$ cat src/rtl/led_breath_sequencer.sv
// ============================================================================
//  led_breath_sequencer : PWM duty ramp sequencer (rise, hold, fall, hold)
//  Revision 1.0
// ============================================================================
`default_nettype none

module led_breath_sequencer #(
    parameter int DUTY_W       = 8,
    parameter int MIN_DUTY     = 0,
    parameter int MAX_DUTY     = 255,
    parameter int STEP_SIZE    = 1,
    parameter int STEP_DIV     = 1,
    parameter int HOLD_PERIODS = 16
) (
    input  logic              clk,
    input  logic              rst_n,
    input  logic              enable,
    input  logic              oneshot,
    input  logic              period_done,
    output logic [DUTY_W-1:0] duty,
    output logic              duty_load,
    output logic [2:0]        state,
    output logic              cycle_done
);

    typedef enum logic [2:0] {
        ST_IDLE      = 3'd0,
        ST_RAMP_UP   = 3'd1,
        ST_HOLD_HIGH = 3'd2,
        ST_RAMP_DOWN = 3'd3,
        ST_HOLD_LOW  = 3'd4
    } state_t;

    localparam int c_div_w  = (STEP_DIV > 1) ? $clog2(STEP_DIV) : 1;
    localparam int c_hold_w = (HOLD_PERIODS > 1) ? $clog2(HOLD_PERIODS) : 1;

    localparam logic [c_div_w-1:0]  c_div_last  = c_div_w'(STEP_DIV - 1);
    localparam logic [c_hold_w-1:0] c_hold_last = c_hold_w'((HOLD_PERIODS > 0) ? HOLD_PERIODS - 1 : 0);
    localparam logic [DUTY_W-1:0]   c_min_duty  = DUTY_W'(MIN_DUTY);
    localparam logic [DUTY_W-1:0]   c_max_duty  = DUTY_W'(MAX_DUTY);
    localparam logic [DUTY_W-1:0]   c_step      = DUTY_W'(STEP_SIZE);
    localparam logic [DUTY_W:0]     c_max_ext   = (DUTY_W+1)'(MAX_DUTY);
    localparam logic [DUTY_W:0]     c_step_ext  = (DUTY_W+1)'(STEP_SIZE);
    localparam logic [DUTY_W:0]     c_down_min  = (DUTY_W+1)'(MIN_DUTY + STEP_SIZE);

    state_t                state_q, state_d;
    logic [DUTY_W-1:0]     duty_q, duty_d;
    logic                  duty_load_q, duty_load_d;
    logic                  cycle_done_q, cycle_done_d;
    logic [c_div_w-1:0]    div_q, div_d;
    logic [c_hold_w-1:0]   hold_q, hold_d;
    logic                  lock_q, lock_d;

    logic                  w_step;
    logic                  w_end_cycle;
    logic [DUTY_W:0]       w_up_sum;
    logic [DUTY_W-1:0]     w_up_next;
    logic [DUTY_W-1:0]     w_down_next;

    // Ramp arithmetic carries one extra bit so saturation never wraps.
    assign w_step      = period_done && (div_q == c_div_last);
    assign w_up_sum    = {1'b0, duty_q} + c_step_ext;
    assign w_up_next   = (w_up_sum > c_max_ext) ? c_max_duty : w_up_sum[DUTY_W-1:0];
    assign w_down_next = ({1'b0, duty_q} >= c_down_min) ? (duty_q - c_step) : c_min_duty;

    always_comb begin
        state_d      = state_q;
        duty_d       = duty_q;
        cycle_done_d = 1'b0;
        div_d        = div_q;
        hold_d       = hold_q;
        lock_d       = lock_q;
        w_end_cycle  = 1'b0;

        case (state_q)
            ST_IDLE: begin
                if (!lock_q) begin
                    state_d = ST_RAMP_UP;
                    div_d   = '0;
                    hold_d  = '0;
                end
            end
            ST_RAMP_UP: begin
                if (period_done) begin
                    div_d = div_q + 1'b1;
                end
                if (w_step) begin
                    div_d  = '0;
                    duty_d = w_up_next;
                    if (w_up_next == c_max_duty) begin
                        state_d = (HOLD_PERIODS == 0) ? ST_RAMP_DOWN : ST_HOLD_HIGH;
                        hold_d  = '0;
                    end
                end
            end
            ST_HOLD_HIGH: begin
                if (period_done) begin
                    hold_d = hold_q + 1'b1;
                    if (hold_q == c_hold_last) begin
                        state_d = ST_RAMP_DOWN;
                        hold_d  = '0;
                        div_d   = '0;
                    end
                end
            end
            ST_RAMP_DOWN: begin
                if (period_done) begin
                    div_d = div_q + 1'b1;
                end
                if (w_step) begin
                    div_d  = '0;
                    duty_d = w_down_next;
                    if (w_down_next == c_min_duty) begin
                        hold_d = '0;
                        if (HOLD_PERIODS == 0) begin
                            w_end_cycle = 1'b1;
                        end else begin
                            state_d = ST_HOLD_LOW;
                        end
                    end
                end
            end
            ST_HOLD_LOW: begin
                if (period_done) begin
                    hold_d = hold_q + 1'b1;
                    if (hold_q == c_hold_last) begin
                        w_end_cycle = 1'b1;
                    end
                end
            end
            default: begin
                state_d = ST_IDLE;
                duty_d  = c_min_duty;
            end
        endcase

        // A oneshot stop parks in IDLE until enable is dropped and reasserted.
        if (w_end_cycle) begin
            cycle_done_d = 1'b1;
            div_d        = '0;
            hold_d       = '0;
            if (oneshot) begin
                state_d = ST_IDLE;
                lock_d  = 1'b1;
            end else begin
                state_d = ST_RAMP_UP;
            end
        end

        if (!enable) begin
            state_d      = ST_IDLE;
            duty_d       = c_min_duty;
            cycle_done_d = 1'b0;
            div_d        = '0;
            hold_d       = '0;
            lock_d       = 1'b0;
        end

        duty_load_d = (duty_d != duty_q);
    end

    always_ff @(posedge clk or negedge rst_n) begin
        if (!rst_n) begin
            state_q      <= ST_IDLE;
            duty_q       <= c_min_duty;
            duty_load_q  <= 1'b0;
            cycle_done_q <= 1'b0;
            div_q        <= '0;
            hold_q       <= '0;
            lock_q       <= 1'b0;
        end else begin
            state_q      <= state_d;
            duty_q       <= duty_d;
            duty_load_q  <= duty_load_d;
            cycle_done_q <= cycle_done_d;
            div_q        <= div_d;
            hold_q       <= hold_d;
            lock_q       <= lock_d;
        end
    end

    assign duty       = duty_q;
    assign duty_load  = duty_load_q;
    assign state      = state_q;
    assign cycle_done = cycle_done_q;

endmodule

`default_nettype wire

$ cat config.mk
export PLATFORM = ihp-sg13g2
export DESIGN_NAME = led_breath_sequencer
export DESIGN_NICKNAME = d
export VERILOG_FILES = /design/src/rtl/led_breath_sequencer.sv
export SDC_FILE = /design/constraint.sdc
export NUM_CORES = 1
export LEC_CHECK = 0
export ABC_AREA = 1
export BUFFER_PORTS_ARGS = -buffer_cell sg13g2_buf_2
export CAP_MARGIN = 20
export CORE_MARGIN = 20
export CORE_UTILIZATION = 53
export DETAILED_ROUTE_END_ITERATION = 6
export GPL_ROUTABILITY_DRIVEN = 1
export GPL_TIMING_DRIVEN = 0
export PLACE_DENSITY = 0.82
export SYNTH_ARGS = -nofsm -noshare
export SYNTH_HDL_FRONTEND = slang
export SYNTH_SLANG_ARGS = --single-unit
$ cat constraint.sdc
create_clock -name clk -period 1.35 [get_ports clk]
set_input_delay 0.405 -clock clk [delete_from_list [all_inputs] [get_ports clk]]
set_output_delay 0.405 -clock clk [all_outputs]
set_load 0.1 [all_outputs]
# [Word level (Yosys, flattened, before mapping)]
# Index checks and enable logic that the tools add are counted.
[op_classes] magnitude_cmp=2 eq_ne=21 mux=44 n_bitwise=1 n_reduce_logical=9 add_sub_neg=4
[op_table] cell="two-way mux 4 bit" count=10
[op_table] cell="two-way mux 8 bit" count=5
[op_table] cell="!= test 4 bit, second input constant" count=8
[op_table] cell="two-way mux 3 bit" count=9
[op_table] cell="case mux 8 bit (3 select lines)" count=1
[op_table] cell="case mux 4 bit (5 select lines)" count=1
[op_table] cell="two-way mux 1 bit" count=16
[op_table] cell="AND reduction 8 bit" count=2
[op_table] cell="case mux 3 bit (5 select lines)" count=1
[op_table] cell="!= test 5 x 2 -> 1 bit, second input constant" count=2
[op_table] cell="adder 8 x 1 -> 9 bit, second input constant" count=1
[op_table] cell="> comparator 9 x 8 -> 1 bit, second input constant" count=1
[op_table] cell="== test 8 bit, second input constant" count=1
[op_table] cell=">= comparator 8 x 1 -> 1 bit, second input constant" count=1
[op_table] cell="zero test 8 bit" count=1
[op_table] cell="!= test 8 bit" count=1
[op_table] cell="subtractor 8 x 1 -> 8 bit, second input constant" count=1
[op_table] cell="!= test 7 x 1 -> 1 bit, second input constant" count=1
[op_table] cell="== test 3 x 2 -> 1 bit, second input constant" count=2
[op_table] cell="AND reduction 5 bit" count=1
[op_table] cell="adder 4 x 1 -> 4 bit, second input constant" count=1
[op_table] cell="== test 4 bit, second input constant" count=1
[op_table] cell="!= test 2 x 1 -> 1 bit, second input constant" count=2
[op_table] cell="== test 3 x 1 -> 1 bit, second input constant" count=1
[op_table] cell="10 further kinds" count=10
[totals] ff_bits=19 out_inout_bits=13

# [Logic depth before layout (Yosys ltp)]
# Gate-level depths: netlist of run 1.
[logic_depth] word_depth=9 mapped_depth=16 ltp_nobuf=16

# [Least setup slack after synthesis of run 1]
# No wires, ideal clock.
[synth_path] path_kind="register -> register" start="register duty_q[0], in the netlist duty[0]" end="register state_q[1], in the netlist state[1]" path_stages_with_launch=10 path_slack_ns=-0.367 setup_time_ns=0.130 n_path_buf=0 t_arrival_ns=1.586 cell_sequence="dfrbpq_1 -> nand2_2 -> nor2_2 -> nand3_1 -> nor2_2 -> nand2_2 -> and3_1 -> o21ai_1 -> nand3_1 -> o21ai_1"
[synth_via] elab_chain_len=6 elab_cells_between_ends=11 cone_classes="add/sub (2); order compare (2); eq/ne (3); mux (2); reduce/logical (2)"
[synth_rtl] element="from (decl)" line_no="47" source="logic [DUTY_W-1:0] duty_q, duty_d;"
[synth_rtl] element="from (signal assigned)" line_no="165" source="duty_q <= c_min_duty;"
[synth_rtl] element="from (signal assigned)" line_no="173" source="duty_q <= duty_d;"
[synth_rtl] element="adder 8 x 1 -> 9 bit" line_no="62" source="assign w_up_sum = {1'b0, duty_q} + c_step_ext;"
[synth_rtl] element="> comparator 9 x 8 -> 1 bit" line_no="63" source="assign w_up_next = (w_up_sum > c_max_ext) ? c_max_duty : w_up_sum[DUTY_W-1:0];"
[synth_rtl] element="two-way mux 8 bit" line_no="63"
[synth_rtl] element="== test 8 bit" line_no="90" source="if (w_up_next == c_max_duty) begin"
[synth_rtl] element="!= test 4 bit (no line)"
[synth_rtl] element="AND reduction 8 bit (no line) *"
[synth_rtl] element="to (signal assigned)" line_no="172" source="state_q <= state_d;"
[synth_rtl] element="to (decl)" line_no="46" source="state_t state_q, state_d;"
# Mark *: on every way between the ends. The rest lies on a longest branch, timed or not.
# A chain may end at the register's enable or synchronous reset.

# [Final worst setup path of run 1]
[layout_path] start="register duty_q[5], in the netlist duty[5]" end="register duty_load_q, in the netlist duty_load"
[layout_via] elab_chain_len=7 elab_cells_between_ends=11 cone_classes="add/sub (2); order compare (2); eq/ne (1); mux (6)"
[layout_rtl] element="adder 8 x 1 -> 9 bit" line_no="62"
[layout_rtl] element="> comparator 9 x 8 -> 1 bit" line_no="63"
[layout_rtl] element="two-way mux 8 bit" line_no="63"
[layout_rtl] element="two-way mux 8 bit" line_no="87" source="if (w_step) begin"
[layout_rtl] element="case mux 8 bit (3 select lines)" line_no="75" source="case (state_q)"
[layout_rtl] element="two-way mux 8 bit" line_no="150" source="if (!enable) begin"
[layout_rtl] element="!= test 8 bit *" line_no="159" source="duty_load_d = (duty_d != duty_q);"
[layout_rtl] element="net duty_load_d" line_no="48" source="logic duty_load_q, duty_load_d;"
[layout_rtl] element="to (signal assigned)" line_no="174" source="duty_load_q <= duty_load_d;"
[layout_rtl] element="to (decl)" line_no="48"
# Mark *: on every way through the listed nets, which the timed path passes. The rest lies on a longest branch.

==> results of run 1 <==
[final cells by class]
type                       instances  share of cell area (%)
buffer                             2                  0.4540
clock buffer                       6                   1.646
clock inverter                     1                  0.1703
inverter                          30                   5.335
multi-input combinational        172                   47.79
sequential                        19                   29.74
timing repair buffer              57                   14.87
[cell families after synthesis]
group,after synthesis,synth area share (%)
XOR/XNOR,3,1.705
AND/OR/NAND/NOR,143,45.03
flip-flops,19,36.44
buffers and inverters,33,7.386
AO/OA/AOI/OAI,26,9.445
[worst max-delay path, delay by kind of cell, from the launching register on]
kind / cells / cell delay, ns
AND/OR/NAND/NOR: 14 / 0.91
flip-flops: 1 / 0.21
buffers and inverters: 2 / 0.18
[cell usage after synthesis]
master / instances / area, sq um
nand2_1: 75 / 544.3
inv_1: 29 / 157.9
nor2_1: 22 / 159.7
dfrbpq_1: 19 / 930.8
nand3_1: 18 / 163.3
o21ai_1: 16 / 145.2
a21oi_1: 8 / 72.58
nand2b_1: 6 / 54.43
nor3_1: 5 / 45.36
and2_1: 3 / 27.22
nand4_1: 3 / 32.66
nor4_1: 3 / 32.66
xnor2_1: 3 / 43.55
buf_1: 2 / 14.52
nand2_2: 2 / 21.77
nand3b_1: 2 / 25.40
nor2_2: 2 / 21.77
a21o_1: 1 / 12.70
a22oi_1: 1 / 10.85
and3_1: 1 / 12.70
buf_2: 1 / 9.072
inv_2: 1 / 7.258
nor2b_1: 1 / 9.072
[sequential cells by signal, indices dropped and copies added (netlist names)]
| register | cells |
|---|---|
| div_q | 1 |
| duty | 8 |
| state | 3 |
| lock_q | 1 |
| duty_load | 1 |
| hold_q | 4 |
| cycle_done | 1 |
[worst min path at each step]
stage | slack, ns | to | start | depth (start not counted)
finish | 0.28 | div_q$_DFFE_PN0P_ | div_q$_DFFE_PN0P_ | 1
global route | 0.30 | div_q$_DFFE_PN0P_ | div_q$_DFFE_PN0P_ | 1
CTS | 0.28 | div_q$_DFFE_PN0P_ | div_q$_DFFE_PN0P_ | 1
detailed placement | 0.27 | div_q$_DFFE_PN0P_ | div_q$_DFFE_PN0P_ | 1
global placement | 0.27 | div_q$_DFFE_PN0P_ | div_q$_DFFE_PN0P_ | 1
floorplan | 0.26 | div_q$_DFFE_PN0P_ | div_q$_DFFE_PN0P_ | 1
[per-stage QoR]
| step | cell area [sq um] | TNS, ns |
|---|---|---|
| 6_report | 3197 | -0.1362 |
| 3_3_place_gp | 2720 | -1.382 |
| 3_5_place_dp | 2749 | -1.475 |
| 5_1_grt | 3197 | -1.039 |
| 2_1_floorplan | 2575 | -1.087 |
| 4_1_cts | 3055 | -0.07433 |
[layer usage]
metal   part of all wire (%)  track usage (%)  vias to the layer above
Metal1                     -                -                      855
Metal2                    47            15.77                      747
Metal3                    44            10.68                       94
Metal4                   8.7           0.3574                        0
Metal5                     0                0                        -
[what timing repair did]
action,in CTS,in global routing
setup endpoints to repair,8,9
pin swaps,15,15
hold buffers,0,0
resized for setup,19,11
setup buffers,24,13
[power by group through the flow]
stage / Sequential, uW / Combinational, uW / Clock (uW)
2_1_floorplan: 1160 / 398 / 0
3_3_place_gp: 950 / 783 / 0
3_5_place_dp: 953 / 784 / 0
4_1_cts: 928 / 906 / 214
5_1_grt: 937 / 1080 / 237
6_report: 931 / 997 / 212
==> metrics.log, run 1 <==
[metrics] Register Area: ~950 sq um
[metrics] worst slew pin tran: 0.2693 ns
[metrics] WL per Instance: 20.37 um
[metrics] CP max FO: 5
[metrics] register-to-register setup slack: -0.07 ns
[metrics] number of buffers created by CTS: 5
[metrics] Net Sw Frac: 40.29%
[metrics] final setup skew: 0.01146 ns
[metrics] initial antenna violation count: 0
[metrics] fraction of layout instances using a drive strength above 1: 24.74%
[metrics] Finish-stage setup viols: 8
[metrics] Leakage: between 0.09 and 0.1 uW
[metrics] pins over their fanout limit: 0
[metrics] leading cell type in the layout, fill and taps excluded: nand2_1
[metrics] final standard cell utilization of the core: 71.98%
[metrics] Hold Crit Class: reg2reg
[metrics] critical path's most frequent cell: nand2_1
[metrics] CTS clock-pin slew for the worst setup and hold paths: 0.07 ns
[metrics] start point of the critical path: duty[5]$_DFF_PN0_
[metrics] H-Tree Depth: 2
[metrics] slowest cell on the critical path: dfrbpq_2
[metrics] shortest clock period the worst path allows after layout: 1.417 ns
[metrics] hold violation total from the final report: 0
[metrics] part of the Yosys area used for sequential elements: 36.44%
[metrics] crit path to: duty_load$_DFF_PN0_
[metrics] cell internal pwr: 1278 uW
[metrics] fillcell total: 207
[metrics] Synth warnings: 1
[metrics] required time at the endpoint of the critical path: 1.45 ns
[metrics] number of remaining DRC errors: 0
[metrics] share of the clock period used by the worst path: 105.0%
[metrics] clock latency on the worst-skew pair: 0.20 ns
[metrics] placed cell count: 244
[metrics] count of antenna-violating nets left after detailed routing: 0
[metrics] global routing usage summed across all routing layers: 6.530%
[metrics] beginning of the worst register-to-register path: duty[5]$_DFF_PN0_
[metrics] post-placement worst setup slack: -0.2725 ns
[metrics] Post-Route Hold Slack: 0.2831 ns
[metrics] proportion of power drawn by combinational gates: 46.6%
[metrics] total power consumption of the routed design: 2141 uW
[metrics] maximum buffer depth of the clock tree: 2
[metrics] starting density of the core: 57.52%
[metrics] per-instance average area after synthesis: roughly 11 sq um
[metrics] Tapcell Cnt: 0
[metrics] gp weighted congestion: 0.4729
[metrics] post-detailed-route via-to-cell ratio: 5.909
[metrics] Worst Path Class, Setup: reg2reg
[metrics] Worst Path Arrival: 1.51 ns
[metrics] Worst setup EP type: flop
[metrics] Power Dens Cells: 669.6 nW/um^2
[metrics] footprint of the multi-input gates: 1528 sq um
[metrics] Core Footprint: 4442 sq um
[metrics] maximum number of pins on one net before global-route repair: 9
[metrics] sum of Metal3 wire segment lengths after detailed routing: 2585 um
[metrics] commonest cells after routing, fill and taps aside: nand2_1 (63), buf_1 (35), inv_1 (27), buf_2 (27), nand3_1 (18)
[metrics] Synth Net Count: 229
[metrics] detailed-routing wirelength on Metal2: 2752 um
[metrics] fraction of power consumed by the clock network: 9.9%
[metrics] number of cells produced by synthesis: 224
[metrics] unrepaired setup endpoints after global routing: true
[metrics] clock net sink count: 19
[metrics] post-route insts no fill: 287
[metrics] worst rel slew slack: around nine tenths
[metrics] violations in the final reports: setup timing
[metrics] number of global-route vias before repair: roughly 1500
[metrics] buffer type at the clock tree root: buf_2
[metrics] clock tree from TritonCTS: built
[metrics] site row count: 17
[metrics] FF-to-FF path depth: 16
[metrics] status: complete, but fails checks
[metrics] Worst Slack Setup Final: -0.06716 ns
[metrics] Total Die Area: 11970 sq um
[metrics] register bit total from synthesis: 19
[metrics] cell chain of the critical path: nor2_1 > nand2_2 > buf_1 > buf_1 > nor3_1 > nor3_1 > nor2_1 > nand2_1 > nand2_1 > nand2_1 > nand2_2 > nand2_1 > nand2_1 > nand2_1 > nor2_2 > nand2_1
[metrics] Buffers on Ports: 16
[metrics] number of inserted diodes: 0
[metrics] DP HPWL: 3834 um
[metrics] Metal4 wire length: 508 um
[metrics] netlist area before placement: 2555 sq um
[metrics] global-route congestion overflow total: 0
[metrics] 1st-pass router iterations: 4
[metrics] Die Wd: roughly 110 um
[metrics] net count reported at finish: 292
[metrics] peak clock frequency supported by timing: 0.7056 GHz
[metrics] number of maximum-capacitance constraint violations: 0
[metrics] Die Y-Extent: 109.4 um
[metrics] peak supply drop: 7000 uV
[metrics] I/O pin total: 18
[metrics] post-synthesis to final-layout area growth: 25.14%
[metrics] library cells used by synthesis: 23
[metrics] CP max stage delay: 0.21 ns
[metrics] number of design-rule violations left by the first detailed-router iteration: around 140
[metrics] NetSw: 862.6 uW
[metrics] via count of the routed design: approximately 1700
[metrics] global-route wire length before repair: 8848 um
[metrics] final count of pins violating max slew: 0
[metrics] CP Launch Type: flop
[metrics] wire length reported by the detailed router: 5846 um
[metrics] sequential fraction of design power: around 44%
[metrics] capturing point of the worst reg2reg path: duty_load$_DFF_PN0_
No activity file was read; power rests on OpenSTA's default activity.
==> run 2: changes to the inputs <==
BUFFER_PORTS_ARGS = -buffer_cell sg13g2_buf_1   (was -buffer_cell sg13g2_buf_2)
SKIP_LAST_GASP = 1   (was unset)
==> metrics.log, run 2 (synthesized netlist as in run 1, its figures left out) <==
[metrics] status: complete, but fails checks
[metrics] violations in the final reports: setup timing
[metrics] global routing usage summed across all routing layers: 6.666% (+0.14 points)
[metrics] global-route wire length before repair: 8892 um (+0.50%)
[metrics] global-route congestion overflow total: 0 (unchanged)
[metrics] site row count: 17 (unchanged)
[metrics] net count reported at finish: 287 (-1.7%)
[metrics] Die Wd: 109.4 um (unchanged)
[metrics] CP Launch Type: flop
[metrics] maximum number of pins on one net before global-route repair: 9 (unchanged)
[metrics] post-detailed-route via-to-cell ratio: 5.883 (-0.44%)
[metrics] required time at the endpoint of the critical path: 1.43 ns (-0.02 ns)
[metrics] hold endpoint: div_q$_DFFE_PN0P_
[metrics] 1st-pass router iterations: 4 (unchanged)
[metrics] worst slew pin tran: 0.4306 ns (+0.1613 ns)
[metrics] Hold Crit Class: reg2reg
[metrics] Register Area: 950.7 sq um (unchanged)
[metrics] Power Dens Cells: 675.9 nW/um^2 (+0.95%)
[metrics] hold path startpoint: div_q$_DFFE_PN0P_
[metrics] fillcell total: 222 (+7.2%)
[metrics] peak clock frequency supported by timing: 0.6709 GHz (-4.9%)
[metrics] Worst Path Arrival: 1.57 ns (+0.06 ns)
[metrics] clock latency on the worst-skew pair: 0.20 ns (about the same)
[metrics] number of inserted diodes: 0 (unchanged)
[metrics] capturing point of the worst reg2reg path: duty_load$_DFF_PN0_
[metrics] shortest clock period the worst path allows after layout: 1.491 ns (+0.07349 ns)
[metrics] hold buffers post-CTS: 0 (unchanged)
[metrics] unrepaired setup endpoints after global routing: true
[metrics] fraction of layout instances using a drive strength above 1: 21.55% (-3.2 points)
[metrics] register-to-register setup slack: -0.14 ns (-0.07 ns)
[metrics] Leakage: 0.09829 uW (+1.7%)
[metrics] gp weighted congestion: 0.4729 (unchanged)
[metrics] pins over their fanout limit: 0 (unchanged)
[metrics] number of remaining DRC errors: 0 (unchanged)
[metrics] Worst Slack Setup Final: -0.1406 ns (-0.07349 ns)
[metrics] worst rel slew slack: 82.83% (-6.4 points)
[metrics] DP HPWL: 3860 um (+0.70%)
[metrics] I/O pin total: 18 (unchanged)
[metrics] share of the clock period used by the worst path: 110.4% (+5.4 points)
[metrics] starting density of the core: 57.52% (unchanged)
[metrics] placed cell count: 244 (unchanged)
[metrics] Metal4 wire length: 520 um (+2.4%)
[metrics] post-route insts no fill: 283 (-1.4%)
[metrics] post-synthesis to final-layout area growth: 23.51%
[metrics] WL per Instance: 20.90 um (+2.6%)
[metrics] Worst setup EP type: flop
[metrics] Finish-stage setup viols: 8 (unchanged)
[metrics] buffer type at the clock tree root: buf_2
[metrics] maximum buffer depth of the clock tree: 2 (unchanged)
[metrics] CP max FO: 4 (-1)
[metrics] hold violation total from the final report: 0 (unchanged)
[metrics] initial antenna violation count: 0 (unchanged)
[metrics] Worst Path Class, Setup: reg2reg
[metrics] Tapcell Cnt: 0 (unchanged)
[metrics] leading cell type in the layout, fill and taps excluded: nand2_1
[metrics] Total Die Area: 11970 sq um (unchanged)
[metrics] number of design-rule violations left by the first detailed-router iteration: 145 (+1.4%)
[metrics] clock tree from TritonCTS: built
[metrics] Die Y-Extent: 109.4 um (unchanged)
[metrics] commonest cells after routing, fill and taps aside: nand2_1 (54), buf_1 (48), inv_1 (27)
[metrics] via count of the routed design: 1665 (-1.8%)
[metrics] count of cells along the worst hold path: 1 (unchanged)
[metrics] count of antenna-violating nets left after detailed routing: 0 (unchanged)
[metrics] sum of Metal3 wire segment lengths after detailed routing: 2625 um (+1.5%)
[metrics] sum of negative setup slack: -0.4826 ns (-0.3464 ns)
[metrics] number of global-route vias before repair: 1539 (unchanged)
[metrics] flip-flop count of the largest register after layout: 8 (unchanged)
[metrics] number of maximum-capacitance constraint violations: 0 (unchanged)
[metrics] wire length reported by the detailed router: 5916 um (+1.2%)
[metrics] Post-Route Hold Slack: 0.2860 ns (+0.002920 ns)
[metrics] CTS clock-pin slew for the worst setup and hold paths: 0.07 ns (about the same)
[metrics] detailed-routing wirelength on Metal2: 2771 um (+0.69%)
[metrics] footprint of the multi-input gates: 1551 sq um (+1.5%)
[metrics] Core Footprint: 4442 sq um (unchanged)
[metrics] H-Tree Depth: 2 (unchanged)
[metrics] clock net sink count: 19 (unchanged)
[metrics] Buffers on Ports: 16 (unchanged)
[metrics] final setup skew: 0.01675 ns (+0.005295 ns)
[metrics] final count of pins violating max slew: 0 (unchanged)
[metrics] number of buffers created by CTS: 5 (unchanged)
[metrics] peak supply drop: 9419 uV (+35%)
[metrics] beginning of the worst register-to-register path: duty[1]$_DFF_PN0_
[metrics] FF-to-FF path depth: 14 (-2)
[run 2: per-layer routing]
layer   track usage, %  up-vias  part of all wire [%]
Metal5               0        -                     0
Metal2           16.36      722                    47
Metal1               -      846                     -
Metal4          0.1986        0                   8.8
Metal3           10.83       97                    44
[run 2: critical path, cell delays in order, from the launching register on]
cell,delay [ns]
dfrbpq_2,0.23
nand2_2,0.06
nor2_2,0.07
nand3_1,0.13
nor2_2,0.11
nand3_1,0.18
buf_2,0.14
nand2_2,0.04
nand2_2,0.05
nand2_2,0.04
nand3_1,0.07
nand2_1,0.05
nand2_2,0.05
nor2_2,0.07
nand2_1,0.05
[run 2: where the power goes]
group | total, uW | switching, uW | internal (uW)
logic | 976 | 683 | 293
registers | 930 | 55.8 | 874
clock network | 227 | 134 | 92.6
total | 2130 | 873 | 1260
[run 2: cell type report]
| class | count | share of cell area (%) |
|---|---|---|
| inverters | 30 | 5.405 |
| plain buffers | 3 | 0.9201 |
| clock inverters | 1 | 0.1725 |
| repair buffers | 51 | 12.31 |
| multi-input cells | 172 | 49.17 |
| clock buffers | 7 | 1.898 |
| flip-flops and latches | 19 | 30.13 |
[run 2: through the flow]
step	util [%]	total power, uW	worst slack (ns)	cell area (sq um)
final	71.04	2133	-0.1406	3155
after floorplan	-	1559	-0.1497	2575
after CTS	67.28	2035	-0.04476	2988
after detailed placement	61.23	1725	-0.3032	2720
after global routing	71.04	2250	-0.2103	3155
after global placement	60.58	1718	-0.2899	2691
[run 2: worst max-delay path by stage]
stage / startpoint / cells after the start / end
finish: duty[1]$_DFF_PN0_ / 14 / duty_load$_DFF_PN0_
global route: duty[1]$_DFF_PN0_ / 16 / duty_load$_DFF_PN0_
CTS: duty[1]$_DFF_PN0_ / 12 / state[1]$_DFFE_PN0P_
detailed placement: period_done / 14 / duty_load$_DFF_PN0_
global placement: period_done / 14 / duty_load$_DFF_PN0_
floorplan: duty[0]$_DFF_PN0_ / 9 / state[1]$_DFFE_PN0P_
[run 2: repair_timing]
action	CTS	global route
gates resized for setup	15	22
endpoints found under the setup margin	8	13
setup buffers	19	14
endpoints found under the hold margin	0	0
pin swaps	11	17
==> run 3: changes to the inputs <==
ABC_AREA = unset   (was 1)
clock period = 1.2 ns   (was 1.35 ns; I/O delays follow)
==> metrics.log, run 3 <==
[metrics] status: complete, but fails checks
[metrics] violations in the final reports: setup timing
[metrics] number of inserted diodes: 0 (unchanged)
[metrics] number of maximum-capacitance constraint violations: 0 (unchanged)
[metrics] start point of the critical path: period_done
[metrics] register-to-register setup slack: -0.12 ns (+0.02 ns)
[metrics] number of cells produced by synthesis: 207 (-7.6%)
[metrics] fraction of layout instances using a drive strength above 1: 24.58% (+3.0 points)
[metrics] per-instance average area after synthesis: 12.91 sq um (+13%)
[metrics] maximum number of pins on one net before global-route repair: 9 (unchanged)
[metrics] Total Die Area: 12320 sq um (+2.9%)
[metrics] net count reported at finish: 301 (+4.9%)
[metrics] post-synthesis to final-layout area growth: 41.34%
[metrics] final standard cell utilization of the core: 78.68% (+7.6 points)
[metrics] NetSw: 280.5 uW (-68%)
[metrics] Die Wd: 111.0 um (+1.4%)
[metrics] flip-flop count of the largest register after layout: 8 (unchanged)
[metrics] cell internal pwr: 1111 uW (-12%)
[metrics] Area contributors post-synth: dfrbpq_1 (35%), o21ai_1 (7.1%), nor2_1 (6.5%), a21oi_1 (6.4%), nand2_1 (4.3%)
[metrics] Worst Slack Setup Final: -0.1352 ns (+0.005476 ns)
[metrics] number of design-rule violations left by the first detailed-router iteration: 151 (+4.1%)
[metrics] Register Area: 950.7 sq um (unchanged)
[metrics] sequential fraction of design power: 62.9% (+19 points)
[metrics] most instantiated flip-flop cell in the synthesis netlist: dfrbpq_1
[metrics] Net Sw Frac: 20.16% (-21 points)
[metrics] commonest cells after routing, fill and taps aside: buf_1 (63), o21ai_1 (21), nor2_1 (18)
[metrics] Power Dens Cells: 368.3 nW/um^2 (-46%)
[metrics] placed cell count: 240 (-1.6%)
[metrics] Finish-stage setup viols: 9 (+1)
[metrics] H-Tree Depth: 2 (unchanged)
[metrics] Hold Crit Class: reg2reg
[metrics] fraction of power consumed by the clock network: 23.4% (+13 points)
[metrics] library cells used by synthesis: 29 (+26%)
[metrics] post-route standard cell area excluding fillers: 3778 sq um (+20%)
[metrics] DP HPWL: 4543 um (+18%)
[metrics] global-route congestion overflow total: 0 (unchanged)
[metrics] starting density of the core: 55.67% (-1.8 points)
[metrics] shortest clock period the worst path allows after layout: roughly 1.3 ns
[metrics] post-placement worst setup slack: -0.5302 ns (-0.2270 ns)
[metrics] hold violation total from the final report: 0 (unchanged)
[metrics] number of remaining DRC errors: 0 (unchanged)
[metrics] most numerous cell types in the synthesized netlist: nor2_1 (24), o21ai_1 (21), a21oi_1 (19), dfrbpq_1 (19), nand2_1 (16)
[metrics] hold path startpoint: div_q$_DFFE_PN0P_
[metrics] leading cell type in the layout, fill and taps excluded: buf_1
[metrics] peak supply drop: 4969 uV (-47%)
[metrics] part of the Yosys area used for sequential elements: 34.83% (-1.6 points)
[metrics] number of global-route vias before repair: 1839 (+19%)
[metrics] footprint of the multi-input gates: 1680 sq um (+8.3%)
[metrics] share of the clock period used by the worst path: 111.3%
[metrics] gp weighted congestion: 0.4778 (+1.0%)
[metrics] final count of pins violating max slew: 0 (unchanged)
[metrics] post-route insts no fill: 297 (+4.9%)
[metrics] buffer type at the clock tree root: buf_4
[metrics] peak clock frequency supported by timing: 0.7490 GHz
[metrics] proportion of power drawn by combinational gates: 13.7% (-32 points)
[metrics] maximum buffer depth of the clock tree: 2 (unchanged)
[metrics] worst slew pin tran: 0.4435 ns (+0.01291 ns)
[metrics] site row count: 18 (+1)
[metrics] worst rel slew slack: 82.31% (-0.51 points)
[metrics] clock latency on the worst-skew pair: 0.19 ns (about the same)
[metrics] Die Y-Extent: 111.0 um (+1.4%)
[metrics] CP max FO: 7 (+3)
[metrics] required time at the endpoint of the critical path: 1.27 ns (-0.16 ns)
[metrics] beginning of the worst register-to-register path: duty[3]$_DFF_PN0_
[metrics] unrepaired setup endpoints after global routing: true
[metrics] final setup skew: 0.005838 ns (-0.01092 ns)
[metrics] Worst Path Arrival: 1.40 ns (-0.17 ns)
[metrics] pins over their fanout limit: 0 (unchanged)
[metrics] Synth Net Count: 212 (-7.4%)
[metrics] CTS clock-pin slew for the worst setup and hold paths: 0.04 ns (-0.03 ns)
[metrics] count of antenna-violating nets left after detailed routing: 0 (unchanged)
[metrics] WL per Instance: 25.33 um (+21%)
[metrics] Tapcell Cnt: 0 (unchanged)
[metrics] Worst Path Class, Setup: in2reg
[metrics] share of Yosys cell area claimed by the top area cell type: 34.83% (-1.6 points)
[metrics] clock tree from TritonCTS: built
[metrics] 1st-pass router iterations: 4 (unchanged)
[metrics] Buffers on Ports: 17 (+1)
[metrics] via count of the routed design: 1957 (+18%)
[metrics] global-route wire length before repair: 11330 um (+27%)
[metrics] post-synth top area cell: dfrbpq_1
[metrics] initial antenna violation count: 0 (unchanged)
[metrics] I/O pin total: 18 (unchanged)
[metrics] register bit total from synthesis: 19 (unchanged)
[metrics] CP Launch Type: input pin
[metrics] most used standard cell by instance count after synthesis: nor2_1
[metrics] Core Footprint: 4801 sq um (+8.1%)
[metrics] sum of negative setup slack: -0.5234 ns (-0.04080 ns)
[metrics] fillcell total: 209 (-5.9%)
[metrics] placed instance area: 2963 sq um (+8.9%)
[metrics] Synth warnings: 1 (unchanged)
[metrics] Worst setup EP type: flop
[metrics] global routing usage summed across all routing layers: 8.169% (+1.5 points)
[metrics] number of buffers created by CTS: 5 (unchanged)
[metrics] Leakage: 0.09485 uW (-3.5%)
[metrics] post-detailed-route via-to-cell ratio: 6.589 (+12%)
[metrics] netlist area before placement: 2673 sq um (+4.6%)
[metrics] wire length reported by the detailed router: 7523 um (+27%)
[metrics] clock net sink count: 19 (unchanged)
==> run 3: final timing paths <==
path | cells after the start | end
max reg2reg | 9 | duty_load$_DFF_PN0_
max in group asynchronous | 3 | duty[1]$_DFF_PN0_
min | 2 | div_q$_DFFE_PN0P_
max | 8 | duty[4]$_DFF_PN0_
min in group asynchronous | 2 | state[2]$_DFFE_PN0P_
min reg2reg | 2 | div_q$_DFFE_PN0P_
==> run 3: kinds of logic after synthesis <==
group | after synthesis | share of synthesized area, %
AOI/OAI and AO/OA | 49 | 17.58
xor gates and xnor gates | 2 | 1.086
buffers and inverters | 22 | 5.975
DFF | 19 | 34.83
and+or+nand+nor | 115 | 40.53
==> run 3: worst max-delay path, stage by stage <==
cell,delay [ns]
buf_2,0.10
nand2b_2,0.10
buf_1,0.10
o21ai_1,0.22
buf_1,0.17
nand2_1,0.08
a221oi_1,0.22
nor2_1,0.06
==> run 3: what timing repair did <==
action | CTS | global route
endpoints found under the setup margin | 17 | 18
gates resized for setup | 53 | 19
hold buffers | 0 | 0
pin swaps | 30 | 25
setup buffers | 40 | 18
==> run 3: layout make-up <==
cell class	count	area share, %
multi-input combinational	166	44.48
sequential	19	25.17
timing repair buffer	84	22.33
buffer	9	3.939
clock buffer	7	2.305
inverter	11	1.633
clock inverter	1	0.1441
==> run 3: stage by stage <==
stage,hold WS [ns],power [uW]
finish,0.3105,1391
global route,0.3392,1444
CTS,0.3045,1381
detailed placement,0.2911,1028
global placement,0.2884,1022
floorplan,0.2658,983.3
==> run 3: per-layer routing <==
metal   global-route usage, %  up-vias  wire (um)
Metal4                 0.8255        2       1021
Metal2                  21.89      874       3533
Metal1                      -      935          -
Metal5                      0        -          1
Metal3                  11.48      146       2966
==> run 3: power by group through the flow <==
stage / Combinational (uW) / Clock, uW / Sequential, uW
5_1_grt: 203 / 366 / 875
2_1_floorplan: 64.3 / 0 / 919
4_1_cts: 169 / 337 / 875
6_report: 191 / 326 / 875
3_3_place_gp: 136 / 0 / 885
3_5_place_dp: 142 / 0 / 885
